This run uses the ASAP7 PDK with modified .lib files. The gates' delay, capacitance and power values were changed, so the results differ from those of the original ASAP7. The other PDK files (.lef, .gds, wire RC) are unchanged.

[src/rtl/fir_mac_accumulator.sv]
// fir_mac_accumulator: per-beat LANES-way I/Q sum, GROUPS-beat accumulation, scaled valid/ready output.
// Define FIR_MAC_ACC_SAT_EN for round-half-up plus saturation (sat_hit); default truncates and wraps.
module fir_mac_accumulator #(
    parameter int P_WIDTH   = 52,
    parameter int LANES     = 5,
    parameter int GROUPS    = 3,
    parameter int ACC_WIDTH = 56,
    parameter int OUT_WIDTH = 24,
    parameter int OUT_SHIFT = 26
) (
    input  logic                       clk,
    input  logic                       reset,
    input  logic                       in_valid,
    input  logic                       in_last,
    input  logic [P_WIDTH*LANES-1:0]   prod_i,
    input  logic [P_WIDTH*LANES-1:0]   prod_q,
    output logic                       out_valid,
    input  logic                       out_ready,
    output logic [OUT_WIDTH-1:0]       out_i,
    output logic [OUT_WIDTH-1:0]       out_q,
    output logic                       err_frame,
    output logic                       overrun,
    output logic                       sat_hit
);
    localparam int CW = GROUPS > 1 ? $clog2(GROUPS) : 1;
    localparam logic [CW-1:0] LAST_CNT = CW'(GROUPS - 1);

    logic signed [ACC_WIDTH-1:0] w_sum_i, w_sum_q, r_s1_i, r_s1_q;
    logic signed [ACC_WIDTH-1:0] r_acc_i, r_acc_q, w_new_i, w_new_q;
    logic                        r_s1_valid, r_s1_last, r_res_valid;
    logic [CW-1:0]               r_cnt;
    logic [OUT_WIDTH-1:0]        w_res_i, w_res_q, r_res_i, r_res_q;
    logic                        w_sat;

    always_comb begin
        w_sum_i = '0;
        w_sum_q = '0;
        for (int k = 0; k < LANES; k++) begin
            w_sum_i = w_sum_i + {{(ACC_WIDTH-P_WIDTH){prod_i[k*P_WIDTH+P_WIDTH-1]}}, prod_i[k*P_WIDTH +: P_WIDTH]};
            w_sum_q = w_sum_q + {{(ACC_WIDTH-P_WIDTH){prod_q[k*P_WIDTH+P_WIDTH-1]}}, prod_q[k*P_WIDTH +: P_WIDTH]};
        end
    end

    assign w_new_i = r_acc_i + r_s1_i;
    assign w_new_q = r_acc_q + r_s1_q;

`ifdef FIR_MAC_ACC_SAT_EN
    localparam logic signed [ACC_WIDTH-1:0] RND  = ACC_WIDTH'(1) << (OUT_SHIFT - 1);
    localparam logic signed [ACC_WIDTH-1:0] MAXV = ACC_WIDTH'((longint'(1) <<< (OUT_WIDTH - 1)) - 1);
    localparam logic signed [ACC_WIDTH-1:0] MINV = -MAXV - 1;

    // Returns {clamped, value}.
    function automatic logic [OUT_WIDTH:0] scale(input logic signed [ACC_WIDTH-1:0] a);
        logic signed [ACC_WIDTH-1:0] s;
        s = (a + RND) >>> OUT_SHIFT;
        return s > MAXV ? {1'b1, MAXV[OUT_WIDTH-1:0]} :
               s < MINV ? {1'b1, MINV[OUT_WIDTH-1:0]} : {1'b0, s[OUT_WIDTH-1:0]};
    endfunction

    logic w_sat_i, w_sat_q;
    assign {w_sat_i, w_res_i} = scale(w_new_i);
    assign {w_sat_q, w_res_q} = scale(w_new_q);
    assign w_sat = w_sat_i | w_sat_q;
`else
    function automatic logic [OUT_WIDTH-1:0] scale(input logic signed [ACC_WIDTH-1:0] a);
        return OUT_WIDTH'(a >>> OUT_SHIFT);
    endfunction

    assign w_res_i = scale(w_new_i);
    assign w_res_q = scale(w_new_q);
    assign w_sat   = 1'b0;
`endif

    always_ff @(posedge clk) begin
        if (reset) begin
            r_s1_i      <= '0;
            r_s1_q      <= '0;
            r_s1_valid  <= 1'b0;
            r_s1_last   <= 1'b0;
            r_acc_i     <= '0;
            r_acc_q     <= '0;
            r_cnt       <= '0;
            r_res_valid <= 1'b0;
            r_res_i     <= '0;
            r_res_q     <= '0;
            out_valid   <= 1'b0;
            out_i       <= '0;
            out_q       <= '0;
            err_frame   <= 1'b0;
            overrun     <= 1'b0;
            sat_hit     <= 1'b0;
        end else begin
            r_s1_valid <= in_valid;
            r_s1_last  <= in_valid && in_last;
            if (in_valid) begin
                r_s1_i <= w_sum_i;
                r_s1_q <= w_sum_q;
                if (in_last) begin
                    err_frame <= err_frame | (r_cnt != LAST_CNT);
                    r_cnt     <= '0;
                end else if (r_cnt == LAST_CNT) begin
                    err_frame <= 1'b1;
                end else begin
                    r_cnt <= r_cnt + 1'b1;
                end
            end
            r_res_valid <= r_s1_valid && r_s1_last;
            if (r_s1_valid) begin
                r_acc_i <= r_s1_last ? '0 : w_new_i;
                r_acc_q <= r_s1_last ? '0 : w_new_q;
                if (r_s1_last) begin
                    r_res_i <= w_res_i;
                    r_res_q <= w_res_q;
                    sat_hit <= sat_hit | w_sat;
                end
            end
            // A pending result is dropped only when the held one is not being consumed.
            if (r_res_valid && (!out_valid || out_ready)) begin
                out_valid <= 1'b1;
                out_i     <= r_res_i;
                out_q     <= r_res_q;
            end else if (r_res_valid) begin
                overrun <= 1'b1;
            end else if (out_ready) begin
                out_valid <= 1'b0;
            end
        end
    end
endmodule

[config.mk]
export PLATFORM = asap7
export DESIGN_NAME = fir_mac_accumulator
export DESIGN_NICKNAME = d
export VERILOG_FILES = /design/src/rtl/fir_mac_accumulator.sv
export SDC_FILE = /design/constraint.sdc
export NUM_CORES = 1
export LEC_CHECK = 0
export BC_NLDM_LIB_FILES = /design/modified/asap7sc7p5t_AO_RVT_FF_nldm_211120.lib /design/modified/asap7sc7p5t_INVBUF_RVT_FF_nldm_220122.lib /design/modified/asap7sc7p5t_OA_RVT_FF_nldm_211120.lib /design/modified/asap7sc7p5t_SIMPLE_RVT_FF_nldm_211120.lib /design/modified/asap7sc7p5t_SEQ_RVT_FF_nldm_220123.lib
export BUFFER_PORTS_ARGS = -buffer_cell BUFx2_ASAP7_75t_R
export CORE_MARGIN = 1
export CORE_UTILIZATION = 39
export CORNER = BC
export DETAILED_ROUTE_END_ITERATION = 8
export GPL_TIMING_DRIVEN = 0
export PLACE_DENSITY_LB_ADDON = 0.05
export SLEW_MARGIN = 30
export SYNTH_ARGS = -nofsm -noshare
export SYNTH_HDL_FRONTEND = slang
export SYNTH_SLANG_ARGS = --single-unit
[constraint.sdc]
# times in ps, capacitances in fF
create_clock -name clk -period 610 [get_ports clk]
set_clock_uncertainty 15 [all_clocks]
set_input_delay 61 -clock clk [delete_from_list [all_inputs] [get_ports clk]]
set_output_delay 61 -clock clk [all_outputs]
set_load 10 [all_outputs]
[asap7_excerpts/config.mk]
# From asap7/config.mk (excerpt)
# The design's config.mk overrides what is set with ?=.
export DONT_USE_CELLS          = *x1p*_ASAP7* *xp*_ASAP7*
export DONT_USE_CELLS          += SDF* ICG*
export IO_PLACER_H             ?= M4
export IO_PLACER_V             ?= M5
export PLACE_DENSITY ?= 0.60
export MIN_ROUTING_LAYER       ?= M2
export MIN_CLK_ROUTING_LAYER   ?= M4
export MAX_ROUTING_LAYER       ?= M7
[asap7_excerpts/tech.lef]
# From asap7/lef/asap7_tech_1x_201209.lef (excerpt)
LAYER M2
  TYPE ROUTING ;
  DIRECTION HORIZONTAL ;
  WIDTH 0.018 ;
  PITCH 0.045 0.036 ;
END M2
LAYER M3
  TYPE ROUTING ;
  DIRECTION VERTICAL ;
  PITCH 0.036 ;
  WIDTH 0.018 ;
END M3
LAYER M4
  TYPE ROUTING ;
  DIRECTION HORIZONTAL ;
  PITCH 0.048 ;
  WIDTH 0.024 ;
END M4
LAYER M5
  TYPE ROUTING ;
  DIRECTION VERTICAL ;
  PITCH 0.048 ;
  WIDTH 0.024 ;
END M5
LAYER M6
  TYPE ROUTING ;
  DIRECTION HORIZONTAL ;
  PITCH 0.064 ;
  WIDTH 0.032 ;
END M6
LAYER M7
  TYPE ROUTING ;
  DIRECTION VERTICAL ;
  PITCH 0.064 ;
  WIDTH 0.032 ;
  TYPE ROUTING ;
  DIRECTION VERTICAL ;
END M7
# From asap7/lef/asap7sc7p5t_28_R_1x_220121a.lef (excerpt)
SITE asap7sc7p5t
  CLASS CORE ;
  SIZE 0.054 BY 0.270 ;
END asap7sc7p5t
[asap7_excerpts/setRC.tcl]
# From asap7/setRC.tcl (excerpt)
# kohm/um and fF/um, for estimates until the routed wires are extracted.
set_layer_rc -layer M2 -resistance 4.62311E-02 -capacitance 1.84542E-01
set_layer_rc -layer M3 -resistance 3.63251E-02 -capacitance 1.53955E-01
set_layer_rc -layer M4 -resistance 2.03083E-02 -capacitance 1.89434E-01
set_layer_rc -layer M5 -resistance 1.93005E-02 -capacitance 1.71593E-01
set_layer_rc -layer M6 -resistance 1.18619E-02 -capacitance 1.76146E-01
set_layer_rc -layer M7 -resistance 1.25311E-02 -capacitance 1.47030E-01
set_wire_rc -signal -resistance 3.23151E-02 -capacitance 1.73323E-01
set_wire_rc -clock -resistance 5.13971E-02 -capacitance 1.44549E-01
[asap7_excerpts/modified/cells.lib]
/* Modified .lib (not the original ASAP7 values) */
/* Excerpt of the modified library that the flow read. It holds, for a selection of cell families,
   the type with the most instances after synthesis (run 1). Some cells of the worst setup path
   after layout (run 1) are included. Delay tables are given for some arcs of that path, cut to the
   rows and columns near its slews and loads. Of an arc's conditions, only those that set its delay
   on the path are kept. The other tables are samples, cut to their first index points. All files
   have the units and conditions of the first. Other cells, attributes and tables are omitted. */
/* /design/modified/asap7sc7p5t_AO_RVT_FF_nldm_211120.lib (modified) */
library (asap7sc7p5t_AO_RVT_FF_nldm_211120) {
  delay_model : table_lookup;
  capacitive_load_unit (1,ff);
  leakage_power_unit : "1pW";
  time_unit : "1ps";
  voltage_unit : "1V";
  input_threshold_pct_fall : 50;
  input_threshold_pct_rise : 50;
  nom_voltage : 0.77;
  output_threshold_pct_fall : 50;
  output_threshold_pct_rise : 50;
  slew_lower_threshold_pct_fall : 10;
  slew_lower_threshold_pct_rise : 10;
  slew_upper_threshold_pct_fall : 90;
  slew_upper_threshold_pct_rise : 90;
  lu_table_template (delay_template_7x7_x1) {
    variable_1 : input_net_transition;
    variable_2 : total_output_net_capacitance;
  }
  cell (AO21x1_ASAP7_75t_R) {
    area : 0.08748;
    leakage_power () {
      value : 151.728;
    }
    pin (Y) {
      direction : output;
      function : "(A1 * A2) + (B)";
      max_capacitance : 46.08;
      timing () {
        related_pin : "B";
        timing_sense : positive_unate;
        timing_type : combinational;
        when : "(!A1 * A2)";
        cell_rise (delay_template_7x7_x1) {
          index_1 ("10, 20, 40");
          index_2 ("2.88, 5.76");
          values ( \
            "23.9439, 34.1632", \
            "26.8977, 37.148", \
            "30.7062, 40.9985" \
          );
        }
      }
    }
    pin (A1) {
      direction : input;
      capacitance : 0.427806;
    }
    pin (A2) {
      direction : input;
      capacitance : 0.437579;
    }
    pin (B) {
      direction : input;
      capacitance : 0.437779;
    }
  }
  cell (AO22x1_ASAP7_75t_R) {
    area : 0.13122;
    pin (Y) {
      direction : output;
      function : "(A1 * A2) + (B1 * B2)";
      max_capacitance : 46.08;
      timing () {
        related_pin : "B2";
        timing_sense : positive_unate;
        timing_type : combinational;
        when : "(!A1 * A2 * B1)";
        cell_rise (delay_template_7x7_x1) {
          index_1 ("10, 20, 40");
          index_2 ("0.72, 1.44, 2.88");
          values ( \
            "22.2404, 25.6138, 31.3392", \
            "25.7494, 29.1073, 34.9181", \
            "30.5277, 33.9622, 39.8942" \
          );
        }
      }
    }
    pin (A1) {
      direction : input;
      capacitance : 0.286433;
    }
    pin (A2) {
      direction : input;
      capacitance : 0.311254;
    }
    pin (B1) {
      direction : input;
      capacitance : 0.303245;
    }
    pin (B2) {
      direction : input;
      capacitance : 0.321629;
    }
  }
  cell (AOI21x1_ASAP7_75t_R) {
    area : 0.11664;
    pin (Y) {
      direction : output;
      function : "(!A1 * !B) + (!A2 * !B)";
      max_capacitance : 23.04;
      timing () {
        related_pin : "A2";
        timing_sense : negative_unate;
        timing_type : combinational;
        cell_rise (delay_template_7x7_x1) {
          index_1 ("10, 20");
          index_2 ("0.36, 0.72");
          values ( \
            "10.4058, 11.7591", \
            "12.5892, 14.1832" \
          );
        }
      }
    }
    pin (A1) {
      direction : input;
      capacitance : 0.855455;
    }
    pin (A2) {
      direction : input;
      capacitance : 0.751941;
    }
    pin (B) {
      direction : input;
      capacitance : 0.856718;
    }
  }
}
/* /design/modified/asap7sc7p5t_INVBUF_RVT_FF_nldm_220122.lib (modified) */
library (asap7sc7p5t_INVBUF_RVT_FF_nldm_211120) {
  lu_table_template (delay_template_7x7_x1) {
    variable_1 : input_net_transition;
    variable_2 : total_output_net_capacitance;
  }
  cell (BUFx2_ASAP7_75t_R) {
    area : 0.0729;
    leakage_power () {
      value : 113.942;
    }
    pin (Y) {
      direction : output;
      function : "A";
      max_capacitance : 92.16;
      timing () {
        related_pin : "A";
        timing_sense : positive_unate;
        timing_type : combinational;
        cell_fall (delay_template_7x7_x1) {
          index_1 ("5, 10");
          index_2 ("1.44, 2.88, 5.76");
          values ( \
            "17.0118, 19.819, 24.6647", \
            "19.0919, 21.9013, 26.7098" \
          );
        }
      }
    }
    pin (A) {
      direction : input;
      capacitance : 0.507797;
    }
  }
  cell (INVx1_ASAP7_75t_R) {
    area : 0.04374;
    leakage_power () {
      value : 83.8236;
    }
    pin (Y) {
      direction : output;
      function : "!A";
      max_capacitance : 46.08;
      timing () {
        related_pin : "A";
        timing_sense : negative_unate;
        timing_type : combinational;
        cell_rise (delay_template_7x7_x1) {
          index_1 ("20, 40, 80");
          index_2 ("1.44, 2.88");
          values ( \
            "12.2479, 17.0388", \
            "16.3094, 22.7271", \
            "22.0376, 30.5927" \
          );
        }
      }
    }
    pin (A) {
      direction : input;
      capacitance : 0.670042;
    }
  }
}
/* /design/modified/asap7sc7p5t_OA_RVT_FF_nldm_211120.lib (modified) */
library (asap7sc7p5t_OA_RVT_FF_nldm_211120) {
  lu_table_template (delay_template_7x7_x1) {
    variable_1 : input_net_transition;
    variable_2 : total_output_net_capacitance;
  }
  cell (OA21x2_ASAP7_75t_R) {
    area : 0.10206;
    leakage_power () {
      value : 140.888;
    }
    pin (Y) {
      direction : output;
      function : "(A1 * B) + (A2 * B)";
      max_capacitance : 92.16;
      timing () {
        related_pin : "A1";
        timing_sense : positive_unate;
        timing_type : combinational;
        cell_rise (delay_template_7x7_x1) {
          index_1 ("5, 10, 20");
          index_2 ("1.44, 2.88, 5.76");
          values ( \
            "15.7801, 18.3333, 22.7067", \
            "17.2546, 19.8084, 24.1784", \
            "20.0816, 22.6091, 26.9702" \
          );
        }
      }
    }
    pin (A1) {
      direction : input;
      capacitance : 0.60599;
    }
    pin (A2) {
      direction : input;
      capacitance : 0.63552;
    }
    pin (B) {
      direction : input;
      capacitance : 0.623595;
    }
  }
}
/* /design/modified/asap7sc7p5t_SIMPLE_RVT_FF_nldm_211120.lib (modified) */
library (asap7sc7p5t_SIMPLE_RVT_FF_nldm_250407) {
  lu_table_template (delay_template_7x7) {
    variable_1 : input_net_transition;
    variable_2 : total_output_net_capacitance;
  }
  power_lut_template (power_template_7x7) {
    variable_1 : input_transition_time;
    variable_2 : total_output_net_capacitance;
  }
  cell (AND2x2_ASAP7_75t_R) {
    area : 0.08748;
    cell_leakage_power : 130.687;
    leakage_power () {
      value : 130.687;
    }
    pin (Y) {
      direction : output;
      function : "(A * B)";
      max_capacitance : 92.16;
      timing () {
        related_pin : "A";
        timing_sense : positive_unate;
        timing_type : combinational;
        cell_rise (delay_template_7x7) {
          index_1 ("5, 10");
          index_2 ("1.44, 2.88");
          values ( \
            "10.8483, 12.7058", \
            "11.5723, 13.4281" \
          );
        }
      }
    }
    pin (A) {
      direction : input;
      capacitance : 0.486353;
    }
    pin (B) {
      direction : input;
      capacitance : 0.496229;
    }
  }
  cell (FAx1_ASAP7_75t_R) {
    area : 0.20412;
    cell_leakage_power : 341.761;
    leakage_power () {
      value : 341.761;
    }
    pin (CON) {
      direction : output;
      function : "(!A * !B) + (!A * !CI) + (!B * !CI)";
      max_capacitance : 46.08;
      timing () {
        related_pin : "B";
        timing_sense : negative_unate;
        timing_type : combinational;
        when : "(A * !CI)";
        cell_fall (delay_template_7x7) {
          index_1 ("10, 20");
          index_2 ("0.72, 1.44");
          values ( \
            "15.5996, 19.1204", \
            "18.9326, 22.4819" \
          );
        }
      }
      internal_power () {
        related_pin : "CI";
        rise_power (power_template_7x7) {
          index_1 ("5, 10");
          index_2 ("0.72, 1.44");
          values ( \
            "0.721659, 0.726629", \
            "0.711039, 0.718833" \
          );
        }
      }
    }
    pin (SN) {
      direction : output;
      function : "(A * B * !CI) + (A * !B * CI) + (!A * B * CI) + (!A * !B * !CI)";
      max_capacitance : 46.08;
    }
    pin (A) {
      direction : input;
      capacitance : 1.90025;
    }
    pin (B) {
      direction : input;
      capacitance : 2.08504;
    }
    pin (CI) {
      direction : input;
      capacitance : 1.5357;
    }
  }
  cell (NAND2x1_ASAP7_75t_R) {
    area : 0.08748;
    cell_leakage_power : 121.218;
    leakage_power () {
      value : 121.218;
    }
    pin (Y) {
      direction : output;
      function : "(!A) + (!B)";
      max_capacitance : 46.08;
      timing () {
        related_pin : "A";
        timing_sense : negative_unate;
        timing_type : combinational;
        cell_rise (delay_template_7x7) {
          index_1 ("5, 10, 20");
          index_2 ("0.72, 1.44");
          values ( \
            "10.6243, 13.3674", \
            "12.8698, 15.6292", \
            "16.8432, 20.1265" \
          );
        }
      }
    }
    pin (A) {
      direction : input;
      capacitance : 0.830815;
    }
    pin (B) {
      direction : input;
      capacitance : 0.832023;
    }
  }
  cell (NOR2x1_ASAP7_75t_R) {
    area : 0.08748;
    cell_leakage_power : 57.7999;
    leakage_power () {
      value : 57.7999;
    }
    pin (Y) {
      direction : output;
      function : "(!A * !B)";
      max_capacitance : 46.08;
      timing () {
        related_pin : "A";
        timing_sense : negative_unate;
        timing_type : combinational;
        cell_rise (delay_template_7x7) {
          index_1 ("5, 10");
          index_2 ("0.72, 1.44, 2.88");
          values ( \
            "5.28561, 6.75721, 9.63547", \
            "6.23502, 7.75359, 10.6463" \
          );
        }
      }
    }
    pin (A) {
      direction : input;
      capacitance : 1.08944;
    }
    pin (B) {
      direction : input;
      capacitance : 1.10419;
    }
  }
  cell (OR2x2_ASAP7_75t_R) {
    area : 0.08748;
    cell_leakage_power : 256.318;
    leakage_power () {
      value : 256.318;
    }
    pin (Y) {
      direction : output;
      function : "(A) + (B)";
      max_capacitance : 92.16;
      timing () {
        related_pin : "A";
        timing_sense : positive_unate;
        timing_type : combinational;
        cell_rise (delay_template_7x7) {
          index_1 ("5, 10, 20");
          index_2 ("1.44, 2.88, 5.76");
          values ( \
            "19.1402, 22.2963, 27.8601", \
            "21.2315, 24.3794, 29.9536", \
            "25.1731, 28.3209, 33.8803" \
          );
        }
      }
    }
    pin (A) {
      direction : input;
      capacitance : 0.522448;
    }
    pin (B) {
      direction : input;
      capacitance : 0.520558;
    }
  }
  cell (TIELOx1_ASAP7_75t_R) {
    area : 0.04374;
    cell_leakage_power : 2.67427;
    leakage_power () {
      value : 2.67427;
    }
    pin (L) {
      direction : output;
      function : "0";
    }
  }
  cell (XNOR2x2_ASAP7_75t_R) {
    area : 0.16038;
    pin (Y) {
      direction : output;
      function : "(A * B) + (!A * !B)";
      max_capacitance : 92.16;
      timing () {
        related_pin : "B";
        timing_sense : negative_unate;
        timing_type : combinational;
        when : "!A";
        cell_fall (delay_template_7x7) {
          index_1 ("5, 10, 20");
          index_2 ("1.44, 2.88");
          values ( \
            "33.156, 36.6588", \
            "34.7761, 38.2721", \
            "37.355, 40.8528" \
          );
        }
      }
    }
    pin (A) {
      direction : input;
      capacitance : 0.757568;
    }
    pin (B) {
      direction : input;
      capacitance : 0.710038;
    }
  }
  cell (XOR2x2_ASAP7_75t_R) {
    area : 0.16038;
    cell_leakage_power : 383.26;
    leakage_power () {
      value : 383.26;
    }
    pin (Y) {
      direction : output;
      function : "(A * !B) + (!A * B)";
      max_capacitance : 92.16;
      internal_power () {
        related_pin : "B";
        rise_power (power_template_7x7) {
          index_1 ("5, 10, 20");
          index_2 ("1.44, 2.88");
          values ( \
            "1.61462, 1.63148", \
            "1.59933, 1.6196", \
            "1.59067, 1.60969" \
          );
        }
      }
    }
    pin (A) {
      direction : input;
      capacitance : 0.697078;
    }
    pin (B) {
      direction : input;
      capacitance : 0.757218;
    }
  }
}
/* /design/modified/asap7sc7p5t_SEQ_RVT_FF_nldm_220123.lib (modified) */
library (asap7sc7p5t_SEQ_RVT_FF_nldm_220123) {
  lu_table_template (delay_template_7x7) {
    variable_1 : input_net_transition;
    variable_2 : total_output_net_capacitance;
  }
  power_lut_template (passive_power_template_7x1) {
    variable_1 : input_transition_time;
  }
  cell (DFFHQNx1_ASAP7_75t_R) {
    area : 0.2916;
    leakage_power () {
      value : 201.935;
    }
    pin (QN) {
      direction : output;
      function : "IQN";
      max_capacitance : 46.08;
      timing () {
        related_pin : "CLK";
        timing_sense : non_unate;
        timing_type : rising_edge;
        cell_rise (delay_template_7x7) {
          index_1 ("5, 10");
          index_2 ("0.72, 1.44, 2.88");
          values ( \
            "35.7802, 39.3114, 45.0849", \
            "37.4475, 40.9365, 46.7165" \
          );
        }
      }
    }
    pin (CLK) {
      direction : input;
      capacitance : 0.422828;
      internal_power () {
        when : "(!D * !QN)";
        fall_power (passive_power_template_7x1) {
          index_1 ("5, 10, 20");
          values ( \
            "0.817531, 0.810932, 0.805058" \
          );
        }
      }
    }
    pin (D) {
      direction : input;
      capacitance : 0.503293;
    }
    ff (IQN,IQNN) {
      clocked_on : "CLK";
      next_state : "!D";
    }
  }
}
Results with the modified .lib:
Cells and area after synthesis (run 1), for the excerpt's cell types
instances and area
  cell                           number  area (sq um)
  INVx1                          594     25.982
  NAND2x1                        320     27.994
  DFFHQNx1                       304     88.646
  FAx1                           294     60.011
  OA21x2                         262     26.740
  XOR2x2                         229     36.727
  OR2x2                          202     17.671
  AND2x2                         176     15.396
  XNOR2x2                        158     25.340
  AO21x1                         130     11.372
  BUFx2                          114     8.311
  NOR2x1                         96      8.398
  AOI21x1                        61      7.115
  AO22x1                         22      2.887
  TIELOx1                        1       0.044
  types not in the excerpt (28)  813     100.646
  all cells                      3,776   463.280

Cell delays on the worst setup path of the routed design (run 1)
Loads are pin plus wire capacitance. Wire resistance can move a delay away from a plain table lookup.

launch
  kind = input port to flip-flop
  input arrival = 61.0 ps

arc by arc
  cell     pins       edges         wire delay to the input (ps)  slew at the input (ps)  load capacitance (fF)  arc delay (ps)
  BUFx2    A to Y     fall to fall  0.0                           0.1                     2.12                   16.2
  FAx1     B to CON   fall to rise  0.1                           11.1                    0.74                   19.3
  FAx1     CON to SN  rise to fall  0.0                           28.6                    0.74                   14.1
  INVx1    A to Y     fall to rise  0.1                           22.6                    2.19                   15.3
  FAx1     B to CON   rise to fall  0.2                           19.9                    0.71                   18.8
  FAx1     CON to SN  fall to rise  0.0                           22.2                    0.73                   15.3
  INVx1    A to Y     rise to fall  0.0                           28.9                    2.13                   14.5
  FAx1     B to CON   fall to rise  0.1                           18.6                    5.09                   47.8
  FAx1     CON to SN  rise to fall  0.0                           84.4                    4.05                   42.6
  XOR2x2   B to Y     fall to rise  0.4                           95.5                    1.81                   56.3
  AO22x1   B2 to Y    rise to rise  0.1                           15.6                    0.52                   23.3
  AO21x1   B to Y     rise to rise  0.0                           10.9                    3.59                   26.4
  AO211x2  A1 to Y    rise to rise  0.7                           33.6                    2.73                   41.2
  AO21x1   A1 to Y    rise to rise  0.5                           18.4                    2.64                   26.7
  AO221x1  B2 to Y    rise to rise  0.6                           25.9                    4.18                   40.8
  AO31x2   A2 to Y    rise to rise  1.5                           41.2                    2.52                   31.4
  AO21x1   A1 to Y    rise to rise  0.4                           17.5                    0.76                   19.3
  XNOR2x2  B to Y     rise to fall  0.1                           10.8                    1.27                   34.5
  AOI21x1  A2 to Y    fall to rise  0.2                           11.2                    0.58                   11.5

at the end point
  data arrival time = 581.4 ps
  data required time = 670.8 ps
  path slack = 89.3 ps

Results with the modified .lib:
==> results of run 1 <==
-- stage by stage --
step | cells | setup slack, ps
finish | 4691 | 89.34
global route | 4691 | 68.00
CTS | 4691 | 92.53
detailed placement | 4648 | -3.349
global placement | 4648 | -2.576
floorplan | 3776 | 68.53
-- worst max path at each step --
stage / start / endpoint / slack [ps] / depth (start not counted)
finish: prod_i[56] / r_s1_i[44] / 89 / 16
global route: prod_i[4] / r_s1_i[44] / 68 / 16
CTS: prod_i[56] / r_s1_i[48] / 93 / 16
global placement: prod_i[56] / r_s1_i[44] / -3 / 16
detailed placement: prod_i[56] / r_s1_i[48] / -3 / 16
floorplan: prod_i[54] / r_s1_i[37] / 69 / 16
-- critical path, cell delays in order --
cell and delay (ps):
BUFx2 16, FAx1 33, INVx1 15, FAx1 34, INVx1 15, FAx1 90
XOR2x2 56, AO22x1 23, AO21x1 26, AO211x2 41, AO21x1 27, AO221x1 41
AO31x2 31, AO21x1 19, XNOR2x2 35, AOI21x1 12
-- metal layers --
layer	part of all wire	global-route usage
M4	0.074	0.02758
M5	0.039	0.02312
M7	0	0
M3	0.45	0.2002
M2	0.44	0.2592
M6	0	0
-- sequential cells by signal (all words and copies together), names as in the netlist --
register	flops
r_acc_i	50
r_acc_q	50
r_s1_i	50
r_s1_q	50
out_i	24
out_q	24
r_res_i	24
r_res_q	24
r_cnt	2
err_frame	1
out_valid	1
overrun	1
r_res_valid	1
r_s1_last	1
r_s1_valid	1
-- cell families after synthesis --
family          Yosys count  share of synthesized area
other cells               1                 0.00009441
buf+inv                 716                    0.07585
xor+xnor                394                     0.1366
flops                   304                     0.1913
compound gates          805                     0.2015
simple gates           1064                     0.2090
fa+ha+maj               492                     0.1856
-- layout make-up --
class	instances	area, sq um
clock buffers	25	7.144
clock inverters	11	1.458
flip-flops and latches	304	88.65
multi-input cells	2755	339.5
fillers	6525	657.5
well taps	318	9.273
tie cells	1	0.04374
repair buffers	561	40.90
inverters	594	25.98
plain buffers	122	9.156
-- repair_timing --
| action | 4_1_cts | 5_1_grt |
|---|---|---|
| setup endpoints to repair | 0 | 0 |
| hold endpoints to repair | 8 | 0 |
| gates resized for setup | 0 | 0 |
| hold buffers | 7 | 0 |
-- power by group through the flow --
| stage | Combinational (mW) | Clock, mW | Sequential [mW] |
|---|---|---|---|
| 3_5_place_dp | 4.54 | 0 | 1.30 |
| 4_1_cts | 4.55 | 0.634 | 1.27 |
| 5_1_grt | 4.72 | 0.658 | 1.28 |
| 6_report | 4.52 | 0.627 | 1.27 |
| 2_1_floorplan | 4.02 | 0 | 1.26 |
| 3_3_place_gp | 4.53 | 0 | 1.30 |
-- synthesized netlist by cell type, types with 81 or more instances --
| cell type | instances |
|---|---|
| AND3x1 | 81 |
| OA211x2 | 146 |
| FAx1 | 294 |
| MAJx2 | 198 |
| AO21x1 | 130 |
| XNOR2x2 | 158 |
| AND2x2 | 176 |
| OA21x2 | 262 |
| OR3x1 | 93 |
| NOR2x1 | 96 |
| BUFx2 | 114 |
| XOR2x2 | 229 |
| DFFHQNx1 | 304 |
| NAND2x1 | 320 |
| INVx1 | 594 |
| OR2x2 | 202 |
==> flow_metrics.env, run 1 <==
export IMPL_switching_share=0.3511
export IMPL_synth_cell_types=43
export IMPL_path_class="in -> reg"
export IMPL_cts_tree="done"
export IMPL_final_common_cell="BUFx2"
export IMPL_yosys_area_top_type="DFFHQNx1"
export IMPL_dieArea_sq_um=1330
export IMPL_yosys_area_top_type_share=0.1913
export IMPL_wire_per_inst_microns=2.486
export IMPL_ys_flop_type="DFFHQNx1"
export IMPL_final_cell_mix="675 x BUFx2, 594 x INVx1, 320 x NAND2x1"
export IMPL_tightest_slew_ps=124.5
export IMPL_grt_pass1_wl_microns=17460
export IMPL_grt_overflow=0
export IMPL_dpl_cell_area_sq_um=512.9
export IMPL_grt_max_degree=25
export IMPL_pwr_share_seq=0.197
export IMPL_outcome="complete, no violations"
export IMPL_final_min_clock_period_ps=520.7
export IMPL_fin_setup_tns_ps=0
export IMPL_drive_above_1_share=0.4907
export IMPL_drc=0
export IMPL_portBuffers=554
export IMPL_clk_latency_ps=91
export IMPL_synth_area_leaders="DFFHQNx1 19%, FAx1 13%, XOR2x2 7.9%"
export IMPL_reg2reg_slack_ps=189
export IMPL_critical_path_arrival_ps=581
export IMPL_dp_hpwl_microns=10140
export IMPL_die_y_microns=36.47
export IMPL_pwr_share_comb=0.705
export IMPL_die_x_microns=36.47
export IMPL_hold_depth=5
export IMPL_syn_inst=3776
export IMPL_cap_violations=0
export IMPL_ant_nets=0
export IMPL_fin_crit_sh=0.8535
export IMPL_avgSynthCellArea_sq_um=0.1227
export IMPL_cts_max_level=1
export IMPL_regToRegStartpoint="r_acc_q[1]"
export IMPL_clock_path_buffers=3
export IMPL_p_int_mw=4.164
export IMPL_report_final_slew_viol_count=0
export IMPL_async_flop_share=0
export IMPL_wl_m2_microns=5076
export IMPL_p_leak_nw=688.1
export IMPL_yosys_warnings=1
export IMPL_grt_pass1_vias=32150
export IMPL_holdCritStartpoint="out_ready"
export IMPL_peakVddDrop_mv=2.981
export IMPL_rows=127
export IMPL_routed_wl_microns=11660
export IMPL_diodes=0
export IMPL_power_switching_mw=2.254
export IMPL_route_m4_wl_microns=860
export IMPL_fmax_mhz=1921
export IMPL_track_usage=0.1043
export IMPL_initialDrtViolationCount=628
export IMPL_power_frac_clock=0.098
export IMPL_ys_seq_area_frac=0.1913
export IMPL_wl_m3_microns=5272
export IMPL_synth_area_sq_um=463.3
export IMPL_cts_setup_buffers=0
export IMPL_final_core_util=0.4426
export IMPL_ys_seq_elements=304
export IMPL_regToRegEndpoint="r_res_q[18]"
export IMPL_power_density_nw_per_um2=12290
export IMPL_place_gp_congestion=0.6287
export IMPL_nets=5178
export IMPL_clock_root_buffer="BUFx8"
export IMPL_hold_path_endpoint="out_valid"
export IMPL_clkSinkCount=304
export IMPL_r2r_cells=12
export IMPL_vias_per_cell=7.165
export IMPL_syn_nets=4595
export IMPL_clkTransAtPathRegs_ps=18
export IMPL_rsz0062_at_grt="false"
export IMPL_firstDrtPassIters=4
export IMPL_setup_viol=0
export IMPL_hold_viol_final=0
export IMPL_cts_buffers_inserted=20
export IMPL_required_ps=671
export IMPL_end_kind="flop"
export IMPL_finish_instance_area_sq_um=522.1
export IMPL_relSlewSlack=0.6111
export IMPL_vias=33610
export IMPL_power_mw=6.418
export IMPL_crit_path_max_fanout=6
export IMPL_whs_ps=7.639
export IMPL_initial_core_util=0.3928
export IMPL_area_delta_synth_final_pct=12.69
export IMPL_io_pins=577
export IMPL_core_sq_um=1180
export IMPL_startpoint_type="primary input"
export IMPL_holdCritPathClass="in -> reg"
Power figures use the tool's default switching activity.
==> run 2: changes to the inputs <==
CAP_MARGIN = 20   (was not set)
CORE_ASPECT_RATIO = 1.4   (was not set)
CTS_CLUSTER_SIZE = 24   (was not set)
Results with the modified .lib:
==> run 2 against run 1 <==
Sequential cell count is the same. Global-route usage grew 0.27 points. Total power shrank 0.81%. Critical path depth is the same. Die area grew 0.14%. Clock-buffer cell count shrank 2. Critical path type unchanged.
==> flow_metrics.env, run 2 (synthesized netlist as in run 1, its figures left out) <==
export IMPL_fmax_mhz=1904
export IMPL_cp_slowest_stage_delay_ps=90
export IMPL_power_density_nw_per_um2=12180
export IMPL_power_frac_clock=0.091
export IMPL_portBuffers=554
export IMPL_pwr_share_comb=0.710
export IMPL_clkTransAtPathRegs_ps=16
export IMPL_fin_setup_tns_ps=0
export IMPL_dp_hpwl_microns=10440
export IMPL_p_leak_nw=686.3
export IMPL_dieArea_sq_um=1332
export IMPL_pwr_share_seq=0.199
export IMPL_grt_overflow=0
export IMPL_tightest_slew_ps=158.9
export IMPL_place_gp_congestion=0.5883
export IMPL_rsz0062_at_grt="false"
export IMPL_firstDrtPassIters=4
export IMPL_final_core_util=0.4441
export IMPL_critPathTopFamily="compound AO/OA/AOI/OAI gates"
export IMPL_cts_buffers_inserted=18
export IMPL_cts_setup_buffers=0
export IMPL_die_x_microns=31.13
export IMPL_rows=150
export IMPL_wl_m3_microns=6119
export IMPL_cts_tree="done"
export IMPL_startpoint_type="primary input"
export IMPL_report_final_slew_viol_count=0
export IMPL_required_ps=664
export IMPL_power_mw=6.366
export IMPL_grt_pass1_vias=32900
export IMPL_clock_root_buffer="BUFx8"
export IMPL_power_switching_mw=2.237
export IMPL_p_int_mw=4.128
export IMPL_crit_chain="BUFx2 > FAx1 > INVx1 > FAx1 > INVx1 > FAx1 > XOR2x2 > AO22x1 > AO21x1 > AO211x2 > AO21x1 > AO221x1 > AO31x2 > AO21x1 > XNOR2x2 > AOI21x1"
export IMPL_routed_wl_microns=11960
export IMPL_vias_per_cell=7.016
export IMPL_initialDrtViolationCount=525
export IMPL_final_common_cell="BUFx2"
export IMPL_cts_max_level=1
export IMPL_clkSinkCount=304
export IMPL_switching_share=0.3514
export IMPL_peakVddDrop_mv=2.940
export IMPL_wire_per_inst_microns=2.521
export IMPL_holdCritPathClass="in -> reg"
export IMPL_n_fill_cell=6640
export IMPL_clock_path_buffers=3
export IMPL_outcome="complete, no violations"
export IMPL_clk_latency_ps=88
export IMPL_grt_pass1_wl_microns=18090
export IMPL_worst_path_max_delay_cell="FAx1"
export IMPL_post_place_ws_ps=-2.002
export IMPL_nets=5175
export IMPL_drive_above_1_share=0.4900
export IMPL_die_y_microns=42.78
export IMPL_fin_crit_sh=0.8608
export IMPL_drc=0
export IMPL_route_m4_wl_microns=818
export IMPL_initial_core_util=0.3937
export IMPL_crit_path_max_fanout=6
export IMPL_end_kind="flop"
export IMPL_track_usage=0.1070
export IMPL_ant_nets=0
export IMPL_wl_m2_microns=4623
export IMPL_setup_viol=0
export IMPL_area_delta_synth_final_pct=12.78
export IMPL_diodes=0
export IMPL_core_sq_um=1177
export IMPL_setup_ws_ps=84.91
export IMPL_final_cell_mix="675 x BUFx2, 594 x INVx1, 320 x NAND2x1"
export IMPL_grt_max_degree=25
export IMPL_relSlewSlack=0.5033
export IMPL_vias=33280
export IMPL_multi_input_area_sq_um=339.5
export IMPL_io_pins=577
export IMPL_whs_ps=9.574
export IMPL_final_min_clock_period_ps=525.1
export IMPL_path_class="in -> reg"
export IMPL_hold_viol_final=0
export IMPL_cap_violations=0
export IMPL_worst_path_buf_inv=3
export IMPL_critical_path_arrival_ps=579
export IMPL_final_seq_area_sq_um=88.65
## run 2: changes by cell type in the layout (fill, tap and decap cells not counted), sizes merged
cell     previous run  this run
INV               603       601
BUF               708       705
CKINVDC             2         1
## run 2: per-stage QoR
step / cells / area, sq um
floorplan: 3776 / 463.3
detailed placement: 4706 / 514.6
global route: 4743 / 522.5
global placement: 4706 / 514.6
finish: 4743 / 522.5
CTS: 4743 / 522.5
## run 2: worst paths after layout
kind,endpoint,start,slack [ps],depth (start not counted)
setup / recovery,r_s1_i[44],prod_i[56],85,16
hold / removal,r_cnt[1],in_last,10,4
setup reg to reg,r_res_q[18],r_acc_q[1],185,12
hold reg to reg,r_acc_q[49],r_acc_q[49],22,1
## run 2: repair_timing
item	CTS	global route
gates resized for setup	0	0
endpoints found under the setup margin	0	0
hold buffers	6	0
endpoints found under the hold margin	7	0
## run 2: layout make-up
type,count,share of cell area
Buffer,122,0.01752
Clock buffer,23,0.01253
Clock inverter,8,0.001646
Inverter,594,0.04973
Multi-Input combinational cell,2755,0.6497
Sequential cell,304,0.1697
Tap cell,376,0.02099
Tie cell,1,0.00008372
Timing Repair Buffer,560,0.07814
## run 2: power groups by stage
stage / sequential [mW] / clock (mW) / combinational (mW)
6_report: 1.27 / 0.579 / 4.52
4_1_cts: 1.27 / 0.586 / 4.55
2_1_floorplan: 1.26 / 0 / 4.02
3_3_place_gp: 1.30 / 0 / 4.53
3_5_place_dp: 1.30 / 0 / 4.54
5_1_grt: 1.28 / 0.607 / 4.72
## run 2: routing by layer
metal,part of all wire,up-vias,GRT usage
M6,0,0,0
M5,0.033,0,0.02277
M2,0.39,18880,0.2345
M4,0.068,278,0.02667
M7,0,-,0
M1,-,12850,-
M3,0.51,1276,0.2331
## run 2: worst reg2reg max path, stage by stage, from the launching register on
cell and delay (ps):
DFFHQNx1 50, INVx1 17, FAx1 26, MAJx2 31, OA211x2 26, OR5x1 44
OA211x2 32, OAI21x1 18, OA211x2 28, AO21x2 24, AOI21x1 30, OR4x1 48
NAND3x1 18
